`config.mk`:
```
export PLATFORM = ihp-sg13g2
export DESIGN_NAME = cpub_rst_seq
export DESIGN_NICKNAME = d
export VERILOG_FILES = /design/src/rtl/cpub_rst_pkg.sv /design/src/rtl/cpub_core_rst_ctl.sv /design/src/rtl/cpub_rst_seq.sv
export SDC_FILE = /design/constraint.sdc
export NUM_CORES = 1
export LEC_CHECK = 0
export BUFFER_PORTS_ARGS = -buffer_cell sg13g2_buf_2
export CELL_PAD_IN_SITES_DETAIL_PLACEMENT = 0
export CELL_PAD_IN_SITES_GLOBAL_PLACEMENT = 1
export CORE_MARGIN = 25
export CORE_UTILIZATION = 49
export CTS_CLUSTER_SIZE = 6
export DETAILED_ROUTE_END_ITERATION = 8
export GPL_TIMING_DRIVEN = 0
export PLACE_DENSITY_LB_ADDON = 0.1
export SYNTH_ARGS = -nofsm -noshare
export SYNTH_HDL_FRONTEND = slang
export SYNTH_SLANG_ARGS = --single-unit
```
`constraint.sdc`:
```
create_clock -name clk_cpub -period 1.9 [get_ports clk_cpub]
set_clock_uncertainty 0.15 [all_clocks]
set_input_delay 0.285 -clock clk_cpub [delete_from_list [all_inputs] [get_ports clk_cpub]]
set_output_delay 0.285 -clock clk_cpub [all_outputs]
set_load 0.005 [all_outputs]
```
`src/rtl/cpub_rst_pkg.sv`:
```
// Shared types and pd_cpub_srst_con field positions for the CPUB reset-release sequencer.
package cpub_rst_pkg;

  typedef enum logic [2:0] {S_RST, S_SCU, S_DBG, S_CORE, S_DONE} main_st_e;
  typedef enum logic [1:0] {C_IDLE, C_WAITWFI, C_HOLD, C_REL} core_st_e;

  // Bit positions inside pd_cpub_srst_con (field layout fixed for up to 4 cores)
  localparam int SRST_SCU_BIT    = 0;
  localparam int SRST_PERIPH_BIT = 1;
  localparam int SRST_DBG_LSB    = 2;
  localparam int SRST_CORE_LSB   = 6;
  localparam int SRST_WD_LSB     = 10;
  localparam int SRST_CON_W      = 14;

endpackage

```
`src/rtl/cpub_core_rst_ctl.sv`:
```
// Per-core software reset controller: waits for WFI (or timeout), then pulses the core/wd reset.
module cpub_core_rst_ctl
  import cpub_rst_pkg::*;
#(
  parameter int CNT_W  = 8,
  parameter int WFI_TO = 1024,
  parameter int TO_W   = 11
) (
  input  logic             clk_cpub,
  input  logic             chiprstn,
  input  logic             frz,
  input  logic             active,
  input  logic             boot_rel,
  input  logic [CNT_W-1:0] hold_cyc,
  input  logic             req,
  input  logic             wfi,
  output logic             core_n,
  output logic             ack,
  output logic             to_flag
);

  localparam logic [TO_W-1:0] TO_LAST = TO_W'(WFI_TO - 1);

  core_st_e         st_q, st_d;
  logic [TO_W-1:0]  to_cnt_q, to_cnt_d;
  logic [CNT_W-1:0] hold_cnt_q, hold_cnt_d, hold_eff_q, hold_eff_d;
  logic             rel_q, rel_d, ack_q, ack_d, to_q, to_d;

  always_comb begin
    st_d       = st_q;
    to_cnt_d   = to_cnt_q;
    hold_cnt_d = hold_cnt_q;
    hold_eff_d = hold_eff_q;
    rel_d      = rel_q;
    ack_d      = 1'b0;
    to_d       = to_q;
    if (boot_rel) rel_d = 1'b1;
    case (st_q)
      C_IDLE: if (active && req) begin
        st_d     = C_WAITWFI;
        to_d     = 1'b0;
        to_cnt_d = '0;
      end
      // WFI has priority over a timeout landing on the same cycle
      C_WAITWFI: if (wfi || to_cnt_q == TO_LAST) begin
        st_d       = C_HOLD;
        to_d       = !wfi;
        rel_d      = 1'b0;
        hold_cnt_d = '0;
        hold_eff_d = (hold_cyc == '0) ? CNT_W'(1) : hold_cyc;
      end else begin
        to_cnt_d = to_cnt_q + 1'b1;
      end
      C_HOLD: if (hold_cnt_q == hold_eff_q - 1'b1) begin
        st_d  = C_REL;
        rel_d = 1'b1;
        ack_d = 1'b1;
      end else begin
        hold_cnt_d = hold_cnt_q + 1'b1;
      end
      C_REL:   st_d = C_IDLE;
      default: st_d = C_IDLE;
    endcase
  end

  always_ff @(posedge clk_cpub or negedge chiprstn) begin
    if (!chiprstn) begin
      st_q       <= C_IDLE;
      to_cnt_q   <= '0;
      hold_cnt_q <= '0;
      hold_eff_q <= '0;
      rel_q      <= 1'b0;
      ack_q      <= 1'b0;
      to_q       <= 1'b0;
    end else if (!frz) begin
      st_q       <= st_d;
      to_cnt_q   <= to_cnt_d;
      hold_cnt_q <= hold_cnt_d;
      hold_eff_q <= hold_eff_d;
      rel_q      <= rel_d;
      ack_q      <= ack_d;
      to_q       <= to_d;
    end
  end

  assign core_n  = rel_q;
  assign ack     = ack_q;
  assign to_flag = to_q;

endmodule

```
`src/rtl/cpub_rst_seq.sv`:
```
// CPUB reset-release sequencer: ordered boot release of SCU/debug/cores, then per-core soft resets.
module cpub_rst_seq
  import cpub_rst_pkg::*;
#(
  parameter int NCORE  = 4,
  parameter int CNT_W  = 8,
  parameter int WFI_TO = 1024,
  parameter int TO_W   = 11
) (
  input  logic             clk_cpub,
  input  logic             chiprstn,
  input  logic             soc_scan_mode,
  input  logic [CNT_W-1:0] step_cyc,
  input  logic [CNT_W-1:0] hold_cyc,
  input  logic [NCORE-1:0] core_boot_en,
  input  logic [NCORE-1:0] core_rst_req,
  input  logic [NCORE-1:0] standbywfi,
  output logic             srst_scu_n,
  output logic             srst_periph_n,
  output logic [NCORE-1:0] srst_dbg_n,
  output logic [NCORE-1:0] srst_core_n,
  output logic [NCORE-1:0] srst_wd_n,
  output logic             seq_done,
  output logic [NCORE-1:0] core_rst_ack,
  output logic [NCORE-1:0] core_rst_to
);

  localparam int IDX_W = (NCORE > 1) ? $clog2(NCORE) : 1;

  main_st_e         st_q, st_d;
  logic [CNT_W-1:0] step_cnt_q, step_cnt_d, step_eff_q, step_eff_d, eff_step;
  logic [IDX_W-1:0] idx_q, idx_d, nxt_idx;
  logic             nxt_vld, step_hit, scu_q, scu_d, done_q, done_d;
  logic [NCORE-1:0] dbg_q, dbg_d, boot_rel, core_n;
  logic [SRST_CON_W-1:0] srst_con, srst_out;

  assign eff_step = (step_cyc == '0) ? CNT_W'(1) : step_cyc;
  assign step_hit = (step_cnt_q == step_eff_q - 1'b1);

  // Lowest boot-enabled core above the current one; disabled cores cost no time
  always_comb begin
    nxt_vld = 1'b0;
    nxt_idx = '0;
    for (int i = NCORE - 1; i >= 0; i--) begin
      if ((core_boot_en[i] || i == 0) && i > int'(idx_q)) begin
        nxt_vld = 1'b1;
        nxt_idx = IDX_W'(i);
      end
    end
  end

  always_comb begin
    st_d       = st_q;
    step_cnt_d = step_cnt_q;
    step_eff_d = step_eff_q;
    idx_d      = idx_q;
    scu_d      = scu_q;
    dbg_d      = dbg_q;
    done_d     = done_q;
    case (st_q)
      S_RST: begin
        st_d       = S_SCU;
        step_cnt_d = '0;
        step_eff_d = eff_step;
      end
      S_SCU, S_DBG, S_CORE: if (step_hit) begin
        step_cnt_d = '0;
        step_eff_d = eff_step;
        if (st_q == S_SCU) begin
          scu_d = 1'b1;
          st_d  = S_DBG;
        end else if (st_q == S_DBG) begin
          dbg_d = '1;
          st_d  = S_CORE;
          idx_d = '0;
        end else if (nxt_vld) begin
          idx_d = nxt_idx;
        end else begin
          st_d = S_DONE;
        end
      end else begin
        step_cnt_d = step_cnt_q + 1'b1;
      end
      S_DONE:  done_d = 1'b1;
      default: st_d = S_RST;
    endcase
  end

  always_comb begin
    for (int i = 0; i < NCORE; i++)
      boot_rel[i] = (st_q == S_CORE) && step_hit && (int'(idx_q) == i);
  end

  always_ff @(posedge clk_cpub or negedge chiprstn) begin
    if (!chiprstn) begin
      st_q       <= S_RST;
      step_cnt_q <= '0;
      step_eff_q <= '0;
      idx_q      <= '0;
      scu_q      <= 1'b0;
      dbg_q      <= '0;
      done_q     <= 1'b0;
    end else if (!soc_scan_mode) begin
      st_q       <= st_d;
      step_cnt_q <= step_cnt_d;
      step_eff_q <= step_eff_d;
      idx_q      <= idx_d;
      scu_q      <= scu_d;
      dbg_q      <= dbg_d;
      done_q     <= done_d;
    end
  end

  for (genvar i = 0; i < NCORE; i++) begin : g_core
    cpub_core_rst_ctl #(.CNT_W(CNT_W), .WFI_TO(WFI_TO), .TO_W(TO_W)) u_ctl (
      .clk_cpub (clk_cpub),
      .chiprstn (chiprstn),
      .frz      (soc_scan_mode),
      .active   (st_q == S_DONE),
      .boot_rel (boot_rel[i]),
      .hold_cyc (hold_cyc),
      .req      (core_rst_req[i]),
      .wfi      (standbywfi[i]),
      .core_n   (core_n[i]),
      .ack      (core_rst_ack[i]),
      .to_flag  (core_rst_to[i])
    );
  end

  always_comb begin
    srst_con                               = '0;
    srst_con[SRST_SCU_BIT]                 = scu_q;
    srst_con[SRST_PERIPH_BIT]              = scu_q;
    srst_con[SRST_DBG_LSB  +: NCORE]       = dbg_q;
    srst_con[SRST_CORE_LSB +: NCORE]       = core_n;
    srst_con[SRST_WD_LSB   +: NCORE]       = core_n;
  end

  // Scan bypass is the only combinational input-to-output path
  assign srst_out      = soc_scan_mode ? {SRST_CON_W{chiprstn}} : srst_con;
  assign srst_scu_n    = srst_out[SRST_SCU_BIT];
  assign srst_periph_n = srst_out[SRST_PERIPH_BIT];
  assign srst_dbg_n    = srst_out[SRST_DBG_LSB  +: NCORE];
  assign srst_core_n   = srst_out[SRST_CORE_LSB +: NCORE];
  assign srst_wd_n     = srst_out[SRST_WD_LSB   +: NCORE];
  assign seq_done      = done_q;

endmodule

```
Yosys cells after proc, flatten, opt, wreduce, memory -nomap -nowiden
Index checks and enable logic that the tools add are counted.
{"block": "op_classes", "n_addsub": 14, "mul": 0, "div_mod_pow": 0, "n_lt_le_gt_ge": 3, "eq_ne": 50, "n_shift": 0, "muxes": 96, "bitwise": 3, "reduce_logical": 66}
{"operator": "two-way mux 8 bit", "n": 12}
{"operator": "one-hot mux 8 bit (2 select lines)", "n": 6}
{"operator": "two-way mux 11 bit", "n": 8}
{"operator": "one-hot mux 11 bit (2 select lines)", "n": 4}
{"operator": "AND reduction 4 bit", "n": 18}
{"operator": "adder 11 x 1 -> 11 bit (second input constant)", "n": 4}
{"operator": "equality test 11 x 10 -> 1 bit (second input constant)", "n": 4}
{"operator": "adder 8 x 1 -> 8 bit (second input constant)", "n": 5}
{"operator": "equality test 8 bit", "n": 5}
{"operator": "subtractor 8 x 1 -> 8 bit (second input constant)", "n": 5}
{"operator": "two-way mux 2 bit", "n": 17}
{"operator": "one-hot mux 2 bit (4 select lines)", "n": 4}
{"operator": "two-way mux 1 bit", "n": 31}
{"operator": "!= test 2 x 1 -> 1 bit (second input constant)", "n": 12}
{"operator": "equality test 2 bit (second input constant)", "n": 10}
{"operator": "nonzero test 2 bit", "n": 10}
{"operator": "!= test 2 bit (second input constant)", "n": 9}
{"operator": "logical NOT 8 bit", "n": 2}
{"operator": "one-hot mux 1 bit (2 select lines)", "n": 8}
{"operator": "AND reduction 3 bit", "n": 5}
{"operator": "two-way mux 14 bit", "n": 1}
{"operator": "logical AND 1 bit", "n": 12}
{"operator": "two-way mux 3 bit", "n": 4}
{"operator": "equality test 2 x 1 -> 1 bit (second input constant)", "n": 5}
{"operator": "other kinds (15)", "n": 31}
{"block": "word_totals", "ff_bits": 152, "latchBits": 0, "mem_bits_rw": 0, "rom_bits": 0, "input_bits": 31, "output_inout_bits": 23, "word_cells": 267, "memories": 0}

Depth between registers and ports, before layout
Gate-level depths: netlist (run 1).
{"block": "logic_depth", "word_depth": 10, "mapped_depth": 11, "depth_no_buf": 7}

By module
A second synthesis (run 1) with hierarchy kept.
{"block": "hier_totals", "cells_unflattened": 1098, "hier_area_um2": 16759.9}
{"mod": "cpub_core_rst_ctl", "instances": 4, "cells_each": 218, "area_each_um2": 3418.0, "seq_area_each_um2": 1567.6}
{"mod": "cpub_rst_seq", "instances": 1, "cells_each": 226, "area_each_um2": 3087.8, "seq_area_each_um2": 1175.7}

Worst setup path before layout (run 1)
No wires, ideal clock.
{"block": "synth_path", "path_kind": "register -> register", "start": "register step_eff_q[1]", "end": "register step_eff_q[3]", "setup_time_ns": 0.122, "arrival_ns": 1.352, "required_ns": 1.628, "setup_slack_ns": 0.276, "stages_incl_launch_ff": 11, "n_path_buf": 3, "period_less_slack_ns": 1.624, "cell_sequence": "dfrbpq_1 > buf_8 > or4_1 > nor3_1 > mux2_1 > nand2_2 > nor2_2 > buf_4 > o21ai_1 > buf_4 > mux2_1"}
{"block": "synth_between", "elab_chain_len": 4}
{"element": "from (decl)", "line": "cpub_rst_seq.sv:31", "source": "logic [CNT_W-1:0] step_cnt_q, step_cnt_d, step_eff_q, step_eff_d, eff_step;"}
{"element": "from (signal assigned)", "line": "cpub_rst_seq.sv:106", "source": "step_eff_q <= step_eff_d;"}
{"element": "subtractor 8 x 1 -> 8 bit", "line": "cpub_rst_seq.sv:38", "source": "assign step_hit = (step_cnt_q == step_eff_q - 1'b1);"}
{"element": "equality test 8 bit", "line": "cpub_rst_seq.sv:38"}
{"element": "!= test 2 bit (no line)"}
{"element": "AND reduction 3 bit (no line)"}
Every way passes these cells.
A chain may end at the register's enable or synchronous reset.

Final worst setup path (run 1)
{"block": "layout_path", "start": "register step_eff_q[1]", "end": "register g_core[3].u_ctl.rel_q"}
{"block": "layout_between", "elab_chain_len": 7, "word_cells_on_any_way": 8, "cone_classes": "add/sub (1); eq/ne (1); mux (4); reduce/logical (2)"}
{"element": "subtractor 8 x 1 -> 8 bit (*)", "line": "cpub_rst_seq.sv:38"}
{"element": "equality test 8 bit (*)", "line": "cpub_rst_seq.sv:38"}
{"element": "logical AND 1 bit (*) (2 in a row)", "line": "cpub_rst_seq.sv:91", "source": "boot_rel[i] = (st_q == S_CORE) && step_hit && (int'(idx_q) == i);"}
{"element": "two-way mux 1 bit (*)", "line": "cpub_core_rst_ctl.sv:37", "source": "if (boot_rel) rel_d = 1'b1;"}
{"element": "two-way mux 1 bit, on equally long branches", "line": "cpub_core_rst_ctl.sv:54, cpub_core_rst_ctl.sv:45"}
{"element": "one-hot mux 1 bit (2 select lines) (*)", "line": "cpub_core_rst_ctl.sv:38", "source": "case (st_q)"}
{"element": "to (signal assigned)", "line": "cpub_core_rst_ctl.sv:80", "source": "rel_q <= rel_d;"}
{"element": "to (decl)", "line": "cpub_core_rst_ctl.sv:27", "source": "logic rel_q, rel_d, ack_q, ack_d, to_q, to_d;"}
Mark *: on every way between the ends. The rest lies on a longest branch, timed or not.

==> flow_summary.toml, run 1 <==
[drt]
wl_per_cell_um = 25.5
wl_um = 32500
via_per_inst = 6.15
vias = 7814
ant_nets = 0
detail_route.drc_violations = 0
drt_iter0_drc = 376
firstDrtPassIters = 4

[setup_path]
rr_startpoint = "step_eff_q[1]$_DFFE_PN0P_"
reg2reg_depth = 11
rrSetupSlack_ns = 0.05
path_class = "reg -> reg"
endpoint = "g_core[3].u_ctl.core_n$_DFFE_PN0N_"
endpoint_kind = "flop"
critical_path.startpoint = "step_eff_q[1]$_DFFE_PN0P_"
crit_path_start_kind = "flop"
arrival_ns = 1.93
regToRegEndpoint = "g_core[3].u_ctl.core_n$_DFFE_PN0N_"
cp.required_ns = 1.98
critical_path.max_fanout = 5

[cts]
clockBufferDepth = 3
cts_max_level = 5
cts-root-buf = "buf_8"
cts_buffers = 49
clkTransAtPathRegs_ns = 0.03
worstSkewPairLatency_ns = 0.37
cts_tree = "done"
cts_sinks = 152

[cells_and_area]
multiInputGateArea_sq_um = 7850
regArea_sq_um = 7450
post-route-util_pct = 59.4
final_layout_size_suffix_gt1_share_pct = 15.6
final_cells = 1271
areaGrowthSynthToFinish_pct = 18.9
final_net_count = 1296
fillers = 1758
n_antenna_cell = 0

[pwr]
switching_power_mw = 2.53
sw_frac_of_total_pct = 22.5
sequentialPowerShare_pct = 48.2
power_density_nw_per_um2 = 569
p_leak_nw = 976
ir_drop_mv = 11.5
clkPwrFrac_pct = 32.4
internal_power_mw = 8.71
combPwrFrac_pct = 19.4

[worst_hold_path]
hp-start = "hold_cyc[3]"
hp-class = "in -> reg"

[placed_design]
dp_slack_ns = -0.988
dp_cells = 1171
hpwl_um = 23800
portBuffers = 51
routabilityCongestion = 0.472

[logic_synthesis]
netlist_area_sq_um = 16600
ys.flop_type = "dfrbpq_1"
synth_area_leaders = "dfrbpq_1 (45%), mux2_1 (5.9%), o21ai_1 (5.4%), nor2_1 (3.8%), nand2_1 (3.3%)"
yosys.area.top_type = "dfrbpq_1"
ys_seq_elements = 152
yosysUniqueCellTypes = 38
yosysTopAreaCellShare_pct = 44.8
netlist_instances = 1064
syn_nets = 1095
yosys-top-cells-count = "dfrbpq_1 (152), o21ai_1 (99), nor2_1 (87)"
avgSynthCellArea_sq_um = 15.6
synth-seq-area-share_pct = 44.8
synth_warnings = 1
synth.most_common_cell = "dfrbpq_1"

[floorplan]
rows = 48
ioPinCount = 54
die_w_um = 234
dieArea_sq_um = 54800
fp.coreArea_sq_um = 33300
fp.dieH_um = 234
tap_cells = 0
start_util_pct = 49.9

[global_route]
overflow = 0
grt_pass1_wl_um = 51300
grt_max_degree = 17
gr-usage-all-layers_pct = 7.87
antenna_found_initial = 0
grt_pass1_vias = 8083

[sta]
fin_ws_ns = 0.0476
fmax_ghz = 0.540
fanout_violations = 1
rsz0062_at_grt = "yes"
final_max_slew_viol_count = 0
tightest_slew_ns = 0.279
final_hold_viol_count = 0
period_needed_ns = 1.85
max_slew_margin_pct = 88.9
setup-tns-final_ns = 0
finalSetupViolCount = 0
min_period_over_period_pct = 97.5

[status]
violations = "fanout limit"
outcome = "finished with violations"

[flow_run]
drv_cap = 0
==> timing repair <==
item,CTS,global route
setup endpoints to repair,44,53
gates resized for setup,28,20
hold buffers,16,0
setup buffers,14,19
pin swaps,9,19
endpoints found under the hold margin,23,0
==> logic make-up (layout without fill, tap and decap cells) <==
group | Yosys count | after routing | share of synthesized area [%]
compound gates | 217 | 217 | 13.2
xor+xnor | 45 | 45 | 3.93
buf+inv | 165 | 372 | 8.20
flops | 152 | 152 | 44.8
mux | 55 | 55 | 6.13
simple gates | 430 | 430 | 23.7
==> area by class of cell <==
| cell class | count | share of cell area (%) |
|---|---|---|
| multi-input combinational | 747 | 39.7 |
| sequential | 152 | 37.7 |
| timing repair buffer | 151 | 7.76 |
| clock buffer | 49 | 7.62 |
| buffer | 99 | 5.15 |
| inverter | 65 | 1.80 |
| clock inverter | 8 | 0.221 |
==> critical path, stage by stage (launching register included) <==
cell and delay (ns):
dfrbpq_1 0.18, buf_8 0.08, or4_1 0.23, nor4_2 0.13, a221oi_1 0.09, nand2b_1 0.12
buf_1 0.08, nor2_2 0.12, buf_16 0.11, buf_2 0.09, nand4_1 0.19, a221oi_1 0.15
==> cells in the final DEF, fill, tap and decap left out, types with 31 or more instances in the layout <==
cell type,instances
nor2b_1,31
nor2_1,86
mux2_1,54
buf_2,81
buf_1,117
nand3_1,43
inv_1,72
dfrbpq_1,151
a21oi_1,48
o21ai_1,99
nand2_1,75
buf_8,43
a22oi_1,34
==> registers in the layout, summed over array words and instances, names as in the netlist <==
name                     count
g_core.u_ctl.ack             4
g_core.u_ctl.to_cnt_q       44
scu_q                        1
g_core.u_ctl.to_flag         4
g_core.u_ctl.hold_eff_q     32
idx_q                        2
st_q                         3
g_core.u_ctl.st_q            8
g_core.u_ctl.core_n          4
dbg_q                        1
step_eff_q                   8
g_core.u_ctl.hold_cnt_q     32
step_cnt_q                   8
seq_done                     1
==> metal layers <==
metal,track usage (%),wire [um],vias up
Metal4,0.183,760,0
Metal3,12.6,14100,103
Metal2,19.5,17600,3558
Metal5,0,0,-
Metal1,-,-,4153
==> per-stage QoR <==
| step | hold slack [ns] | power (mW) | instance area (sq um) |
|---|---|---|---|
| 2_1_floorplan | 0.104 | 7.05 | 16600 |
| 3_3_place_gp | 0.113 | 7.50 | 17100 |
| 3_5_place_dp | 0.118 | 7.56 | 17500 |
| 4_1_cts | 0.00558 | 11.3 | 19500 |
| 5_1_grt | 0.00847 | 11.7 | 19700 |
| 6_report | 0.0252 | 11.2 | 19700 |
==> power by group through the flow <==
stage	Sequential, mW	Clock [mW]	Combinational, mW
3_3_place_gp	5.46	0	2.04
5_1_grt	5.47	3.83	2.44
2_1_floorplan	5.37	0	1.68
6_report	5.42	3.64	2.18
3_5_place_dp	5.45	0	2.11
4_1_cts	5.42	3.67	2.17
==> worst min path at each step <==
stage	depth (start not counted)	slack, ns	end
3_3_place_gp	1	0.11	g_core[1].u_ctl.to_cnt_q[10]$_DFFE_PN0P_
3_5_place_dp	1	0.12	g_core[1].u_ctl.to_cnt_q[10]$_DFFE_PN0P_
5_1_grt	2	0.008	g_core[2].u_ctl.hold_eff_q[7]$_DFFE_PN0P_
4_1_cts	2	0.006	g_core[1].u_ctl.hold_eff_q[7]$_DFFE_PN0P_
2_1_floorplan	2	0.10	g_core[3].u_ctl.to_cnt_q[10]$_DFFE_PN0P_
6_report	2	0.03	g_core[0].u_ctl.hold_eff_q[3]$_DFFE_PN0P_
(Power assumes the default switching activity.)
==> run 2, diff against run 1 <==
- SETUP_SLACK_MARGIN: unset -> 0.5
==> run 2 against run 1 <==
Against the previous run:
- wire length increased by 8.6%
- the run ends with fanout limit, setup timing unresolved
- critical path type unchanged
- critical endpoint is now idx_q[1]$_DFFE_PN0P_
- design area increased by 14%
- sequential power about the same
- flip-flop and latch count unchanged
- sequential share of layout area decreased by 4.4 points
==> flow_summary.toml, run 2 (synthesis gave the netlist of run 1 again) <==
[status]
outcome = "finished with violations"
violations = "fanout limit, setup timing"

[cells_and_area]
areaGrowthSynthToFinish_pct = 35.3
largest_reg_flops = 44
post-route-util_pct = 67.5
final_net_count = 1422
most-common-layout-cells = "buf_1 (184), dfrbpq_1 (131), o21ai_1 (99), buf_8 (93), buf_2 (89)"
n_antenna_cell = 0
top_register = "g_core.u_ctl.to_cnt_q"
final_layout_size_suffix_gt1_share_pct = 24.6
fillers = 1595
final_cells = 1397
reg.largest.list = "g_core.u_ctl.to_cnt_q (44), g_core.u_ctl.hold_cnt_q (32), g_core.u_ctl.hold_eff_q (32)"
final_common_cell = "buf_1"

[setup_path]
cp_slowest_stage_delay_ns = 0.20
crit_path_start_kind = "flop"
slowest_stage = "nor4_2"
critical_path.max_fanout = 4
crit_chain = "buf_8 -> nor4_2 -> xnor2_1 -> a221oi_1 -> nand2b_2 -> buf_1 -> buf_1 -> buf_2 -> buf_1 -> buf_1 -> buf_1 -> buf_2 -> nor4_2 -> mux2_1"
critPathMostFrequentCell = "buf_1"
cp.required_ns = 2.00
endpoint_kind = "flop"
arrival_ns = 2.08
path_class = "reg -> reg"

[drt]
drt_iter0_drc = 449
wl_metal2_um = 19200
dr_wl_metal3_um = 15200
via_per_inst = 5.96
vias = 8333
detail_route.drc_violations = 0
wl_per_cell_um = 25.2
firstDrtPassIters = 4
wl_um = 35200
ant_nets = 0
wl_metal4_um = 833

[sta]
max_slew_margin_pct = 86.9
period_needed_ns = 1.98
min_period_over_period_pct = 104
final_max_slew_viol_count = 0
holdWs_ns = 0.0231
fin_ws_ns = -0.0764
final_hold_viol_count = 0
fanout_violations = 1
fmax_ghz = 0.506
finalSetupViolCount = 3
rsz0062_at_grt = "yes"
tightest_slew_ns = 0.329

[flow_run]
drv_cap = 0

[cts]
cts_sinks = 152
cts_tree = "done"
cts_buffers = 49
worstSkewPairLatency_ns = 0.37
cts_max_level = 5
clkTransAtPathRegs_ns = 0.03
clockBufferDepth = 3
cts-root-buf = "buf_8"

[floorplan]
rows = 48
die_w_um = 234
fp.dieH_um = 234
tap_cells = 0
fp.coreArea_sq_um = 33300
start_util_pct = 49.9
ioPinCount = 54
dieArea_sq_um = 54800

[global_route]
gr-usage-all-layers_pct = 8.43
grt_pass1_wl_um = 55000
antenna_found_initial = 0
grt_pass1_vias = 8522
grtUsagemetal3_pct = 13.4
grt_busiest_layer = "Metal2"
overflow = 0
grt_use_metal2_pct = 21.0
grt_max_degree = 17
grt_use_metal4_pct = 0.143

[pwr]
sequentialPowerShare_pct = 46.6
ir_drop_mv = 8.54
p_total_mw = 11.7
combPwrFrac_pct = 22.3
sw_frac_of_total_pct = 22.8
p_leak_nw = 873
internal_power_mw = 9.02
clkPwrFrac_pct = 31.1
power_density_nw_per_um2 = 520
switching_power_mw = 2.67

[worst_hold_path]
hp-class = "in -> reg"

[placed_design]
hpwl_um = 23500
routabilityCongestion = 0.503
dp_slack_ns = -0.812
portBuffers = 51
dp_cells = 1170
[run 2: cell types whose count changed in the layout (fill, tap and decap cells not counted), moves of 17 or more]
cell      before  now
buf_1        117  184
buf_8         43   93
buf_16        19   39
dfrbpq_1     151  131
dfrbpq_2       1   21
nand2_1       75   58
nand2_2        2   19
[run 2: path summary, 6_finish.rpt]
| check | startpoint | to | slack [ns] | cells after the start |
|---|---|---|---|---|
| worst max-delay path | step_eff_q[2]$_DFFE_PN0P_ | idx_q[1]$_DFFE_PN0P_ | -0.08 | 14 |
| worst min-delay path | step_cyc[0] | step_eff_q[0]$_DFFE_PN0P_ | 0.02 | 3 |
| worst max register to register | step_eff_q[2]$_DFFE_PN0P_ | idx_q[1]$_DFFE_PN0P_ | -0.08 | 14 |
| worst min register to register | g_core[1].u_ctl.to_cnt_q[10]$_DFFE_PN0P_ | g_core[1].u_ctl.to_cnt_q[10]$_DFFE_PN0P_ | 0.12 | 1 |
| max in group asynchronous | chiprstn | g_core[1].u_ctl.hold_eff_q[3]$_DFFE_PN0P_ | 0.63 | 6 |
| min in group asynchronous | chiprstn | g_core[0].u_ctl.to_flag$_DFFE_PN0P_ | 0.12 | 3 |
[run 2: per-stage QoR]
step | area (sq um) | setup TNS, ns
floorplan | 16800 | 0
detailed placement | 17700 | -15.80
global route | 22500 | -1.76
CTS | 21400 | -0.0348
global placement | 17300 | -125.10
finish | 22500 | -0.142
[run 2: metal layers]
| metal | up-vias | share of wire (%) |
|---|---|---|
| Metal1 | 4417 | - |
| Metal2 | 3789 | 55 |
| Metal4 | 2 | 2.4 |
| Metal3 | 125 | 43 |
| Metal5 | - | 0.017 |
[run 2: what timing repair did]
item,CTS,global route
hold endpoints to repair,12,0
hold buffers,12,0
gates resized for setup,167,90
setup buffers,97,61
endpoints found under the setup margin,163,166
pin swaps,82,91
[run 2: worst max-delay path, delay by kind of cell (launching register included)]
family                 cells  cell delay, ns
buffers and inverters      8            0.53
flip-flops                 1            0.19
AO/OA/AOI/OAI              1            0.14
XOR/XNOR                   1            0.12
multiplexers               1            0.20
AND/OR/NAND/NOR            3            0.51
[run 2: cell type report]
type                       count  area (sq um)  share of cell area [%]
inverter                      65           372                    1.66
multi-input combinational    747          8150                    36.3
timing repair buffer         276          3400                    15.2
clock buffer                  49          1500                    6.70
clock inverter                 8          43.5                   0.194
sequential                   152          7480                    33.3
buffer                       100          1510                    6.72
[run 2: power groups by stage]
stage | sequential [mW] | combinational, mW | clock [mW]
6_report | 5.45 | 2.61 | 3.63
2_1_floorplan | 5.37 | 1.70 | 0
3_3_place_gp | 5.47 | 2.07 | 0
5_1_grt | 5.51 | 2.86 | 3.83
3_5_place_dp | 5.46 | 2.13 | 0
4_1_cts | 5.43 | 2.48 | 3.67
==> run 3, diff against run 2 <==
- CORE_UTILIZATION: 49 -> 53
- clock period: 1.9 -> 2.3 ns (I/O delays scaled with it)
==> run 3 against run 2 <==
Against the previous run:
- the run ends with fanout limit unresolved
- via count down 4.9%
- first-iteration DRC count down 19%
- clock power down 17%
- final cell count down 7.5%
- flip-flop and latch count unchanged
- design area down 9.7%
- clock-buffer cell count unchanged
- setup slack better by 0.46 ns
- non-clock buffer count down 105
- total power down 20%
- fmax up 3.0%
- core utilization down 1.3 points
- largest cell class unchanged
==> flow_summary.toml, run 3 (synthesis gave the netlist of run 1 again) <==
[drt]
drt_iter0_drc = 365
via_per_inst = 6.13
wl_metal2_um = 17600
wl_per_cell_um = 25.2
dr_wl_metal3_um = 14300
vias = 7922
detail_route.drc_violations = 0
wl_metal4_um = 648
ant_nets = 0
wl_um = 32500
firstDrtPassIters = 4

[cts]
cts_tree = "done"
cts_sinks = 152
clockBufferDepth = 3
cts-root-buf = "buf_8"
cts_max_level = 5
cts_buffers = 49
clkTransAtPathRegs_ns = 0.03
worstSkewPairLatency_ns = 0.37

[floorplan]
die_w_um = 227
dieArea_sq_um = 51500
fp.coreArea_sq_um = 30600
start_util_pct = 54.2
rows = 46
fp.dieH_um = 227
ioPinCount = 54
tap_cells = 0

[setup_path]
reg2reg_depth = 15
critical_path.max_fanout = 7
cp.required_ns = 2.38
crit_path_start_kind = "flop"
endpoint = "step_cnt_q[2]$_DFFE_PN0P_"
arrival_ns = 2.00
critical_path.startpoint = "step_eff_q[2]$_DFFE_PN0P_"
rrSetupSlack_ns = 0.38
endpoint_kind = "flop"
rr_startpoint = "step_eff_q[2]$_DFFE_PN0P_"
regToRegEndpoint = "step_cnt_q[2]$_DFFE_PN0P_"
path_class = "reg -> reg"

[sta]
fmax_ghz = 0.521
finalSetupViolCount = 0
max_slew_margin_pct = 88.5
final_hold_viol_count = 0
setup-tns-final_ns = 0
fanout_violations = 1
final_max_slew_viol_count = 0
rsz0062_at_grt = "yes"
tightest_slew_ns = 0.289
min_period_over_period_pct = 83.4
period_needed_ns = 1.92

[cells_and_area]
post-route-util_pct = 66.2
reg.largest.list = "g_core.u_ctl.to_cnt_q (44), g_core.u_ctl.hold_cnt_q (32), g_core.u_ctl.hold_eff_q (32)"
final_net_count = 1317
final_common_cell = "dfrbpq_1"
largest_reg_flops = 44
multiInputGateArea_sq_um = 7890
n_antenna_cell = 0
most-common-layout-cells = "dfrbpq_1 (149), buf_1 (145), o21ai_1 (99), nor2_1 (85), buf_2 (76)"
final_layout_size_suffix_gt1_share_pct = 16.8
fillers = 1513
areaGrowthSynthToFinish_pct = 22.1
regArea_sq_um = 7450
top_register = "g_core.u_ctl.to_cnt_q"

[status]
violations = "fanout limit"
outcome = "finished with violations"

[placed_design]
routabilityCongestion = 0.483
portBuffers = 51
hpwl_um = 23200

[global_route]
overflow = 0
grt_pass1_wl_um = 51000
grt_max_degree = 17
grt_pass1_vias = 7974
gr-usage-all-layers_pct = 8.28
antenna_found_initial = 0

[flow_run]
drv_cap = 0

[pwr]
p_leak_nw = 795
p_total_mw = 9.36
power_density_nw_per_um2 = 461
ir_drop_mv = 6.31

[worst_hold_path]
hp-class = "in -> reg"
run 3: changes by cell type in the layout (fill, tap and decap cells not counted), sizes merged:
cell / delta
buf: -94
dlygate4sd3: -11
run 3: worst min-delay path by stage:
stage | startpoint | slack, ns | cells past startpoint | endpoint
after floorplan | g_core[3].u_ctl.to_cnt_q[10]$_DFFE_PN0P_ | 0.10 | 2 | g_core[3].u_ctl.to_cnt_q[10]$_DFFE_PN0P_
after global placement | g_core[3].u_ctl.to_cnt_q[10]$_DFFE_PN0P_ | 0.11 | 2 | g_core[3].u_ctl.to_cnt_q[10]$_DFFE_PN0P_
after CTS | step_cyc[1] | 0.01 | 2 | step_eff_q[1]$_DFFE_PN0P_
final | step_cyc[1] | 0.03 | 2 | step_eff_q[1]$_DFFE_PN0P_
after global routing | step_cyc[1] | 0.003 | 2 | step_eff_q[1]$_DFFE_PN0P_
after detailed placement | g_core[1].u_ctl.to_cnt_q[10]$_DFFE_PN0P_ | 0.12 | 1 | g_core[1].u_ctl.to_cnt_q[10]$_DFFE_PN0P_
run 3: stage by stage:
stage	instance area, sq um	std cells	setup WS [ns]	hold WS, ns
finish	20300	1292	0.382	0.0294
global route	20300	1292	0.268	0.00305
CTS	19600	1249	0.457	0.0136
detailed placement	17500	1169	-0.532	0.115
global placement	17100	1115	-1.41	0.114
floorplan	16600	1064	0.622	0.104
run 3: worst max-delay path: stages, from the launching register on:
cell	delay (ns)
dfrbpq_2	0.18
buf_8	0.07
or4_1	0.22
buf_1	0.09
nor3_2	0.10
mux2_2	0.22
nand2_2	0.05
nor2_2	0.05
buf_8	0.08
buf_16	0.07
buf_16	0.07
buf_16	0.07
buf_16	0.07
or2_1	0.11
buf_8	0.08
o21ai_1	0.09
run 3: repair_timing:
item	4_1_cts	5_1_grt
pin swaps	14	33
hold endpoints to repair	1	0
hold buffers	1	0
gates resized for setup	56	42
setup buffers	22	43
setup endpoints to repair	55	96
run 3: power breakdown:
| group | total (mW) | switching [mW] | internal, mW |
|---|---|---|---|
| logic | 1.87 | 0.942 | 0.927 |
| clock network | 3.00 | 0.932 | 2.07 |
| registers | 4.48 | 0.246 | 4.24 |
| total | 9.36 | 2.12 | 7.24 |
run 3: area by class of cell:
cell class                      instances  share of cell area [%]
Buffer                                100                    5.95
Clock buffer                           49                    7.42
Clock inverter                          8                   0.215
Inverter                               65                    1.76
Multi-Input combinational cell        747                    38.9
Sequential cell                       152                    36.7
Timing Repair Buffer                  171                    9.04
run 3: routing by layer:
metal | GRT usage, % | vias up | part of all wire (%)
Metal1 | - | 4199 | -
Metal2 | 20.3 | 3595 | 54
Metal3 | 13.5 | 126 | 44
Metal4 | 0 | 2 | 2.0
Metal5 | 0 | - | 0.0061
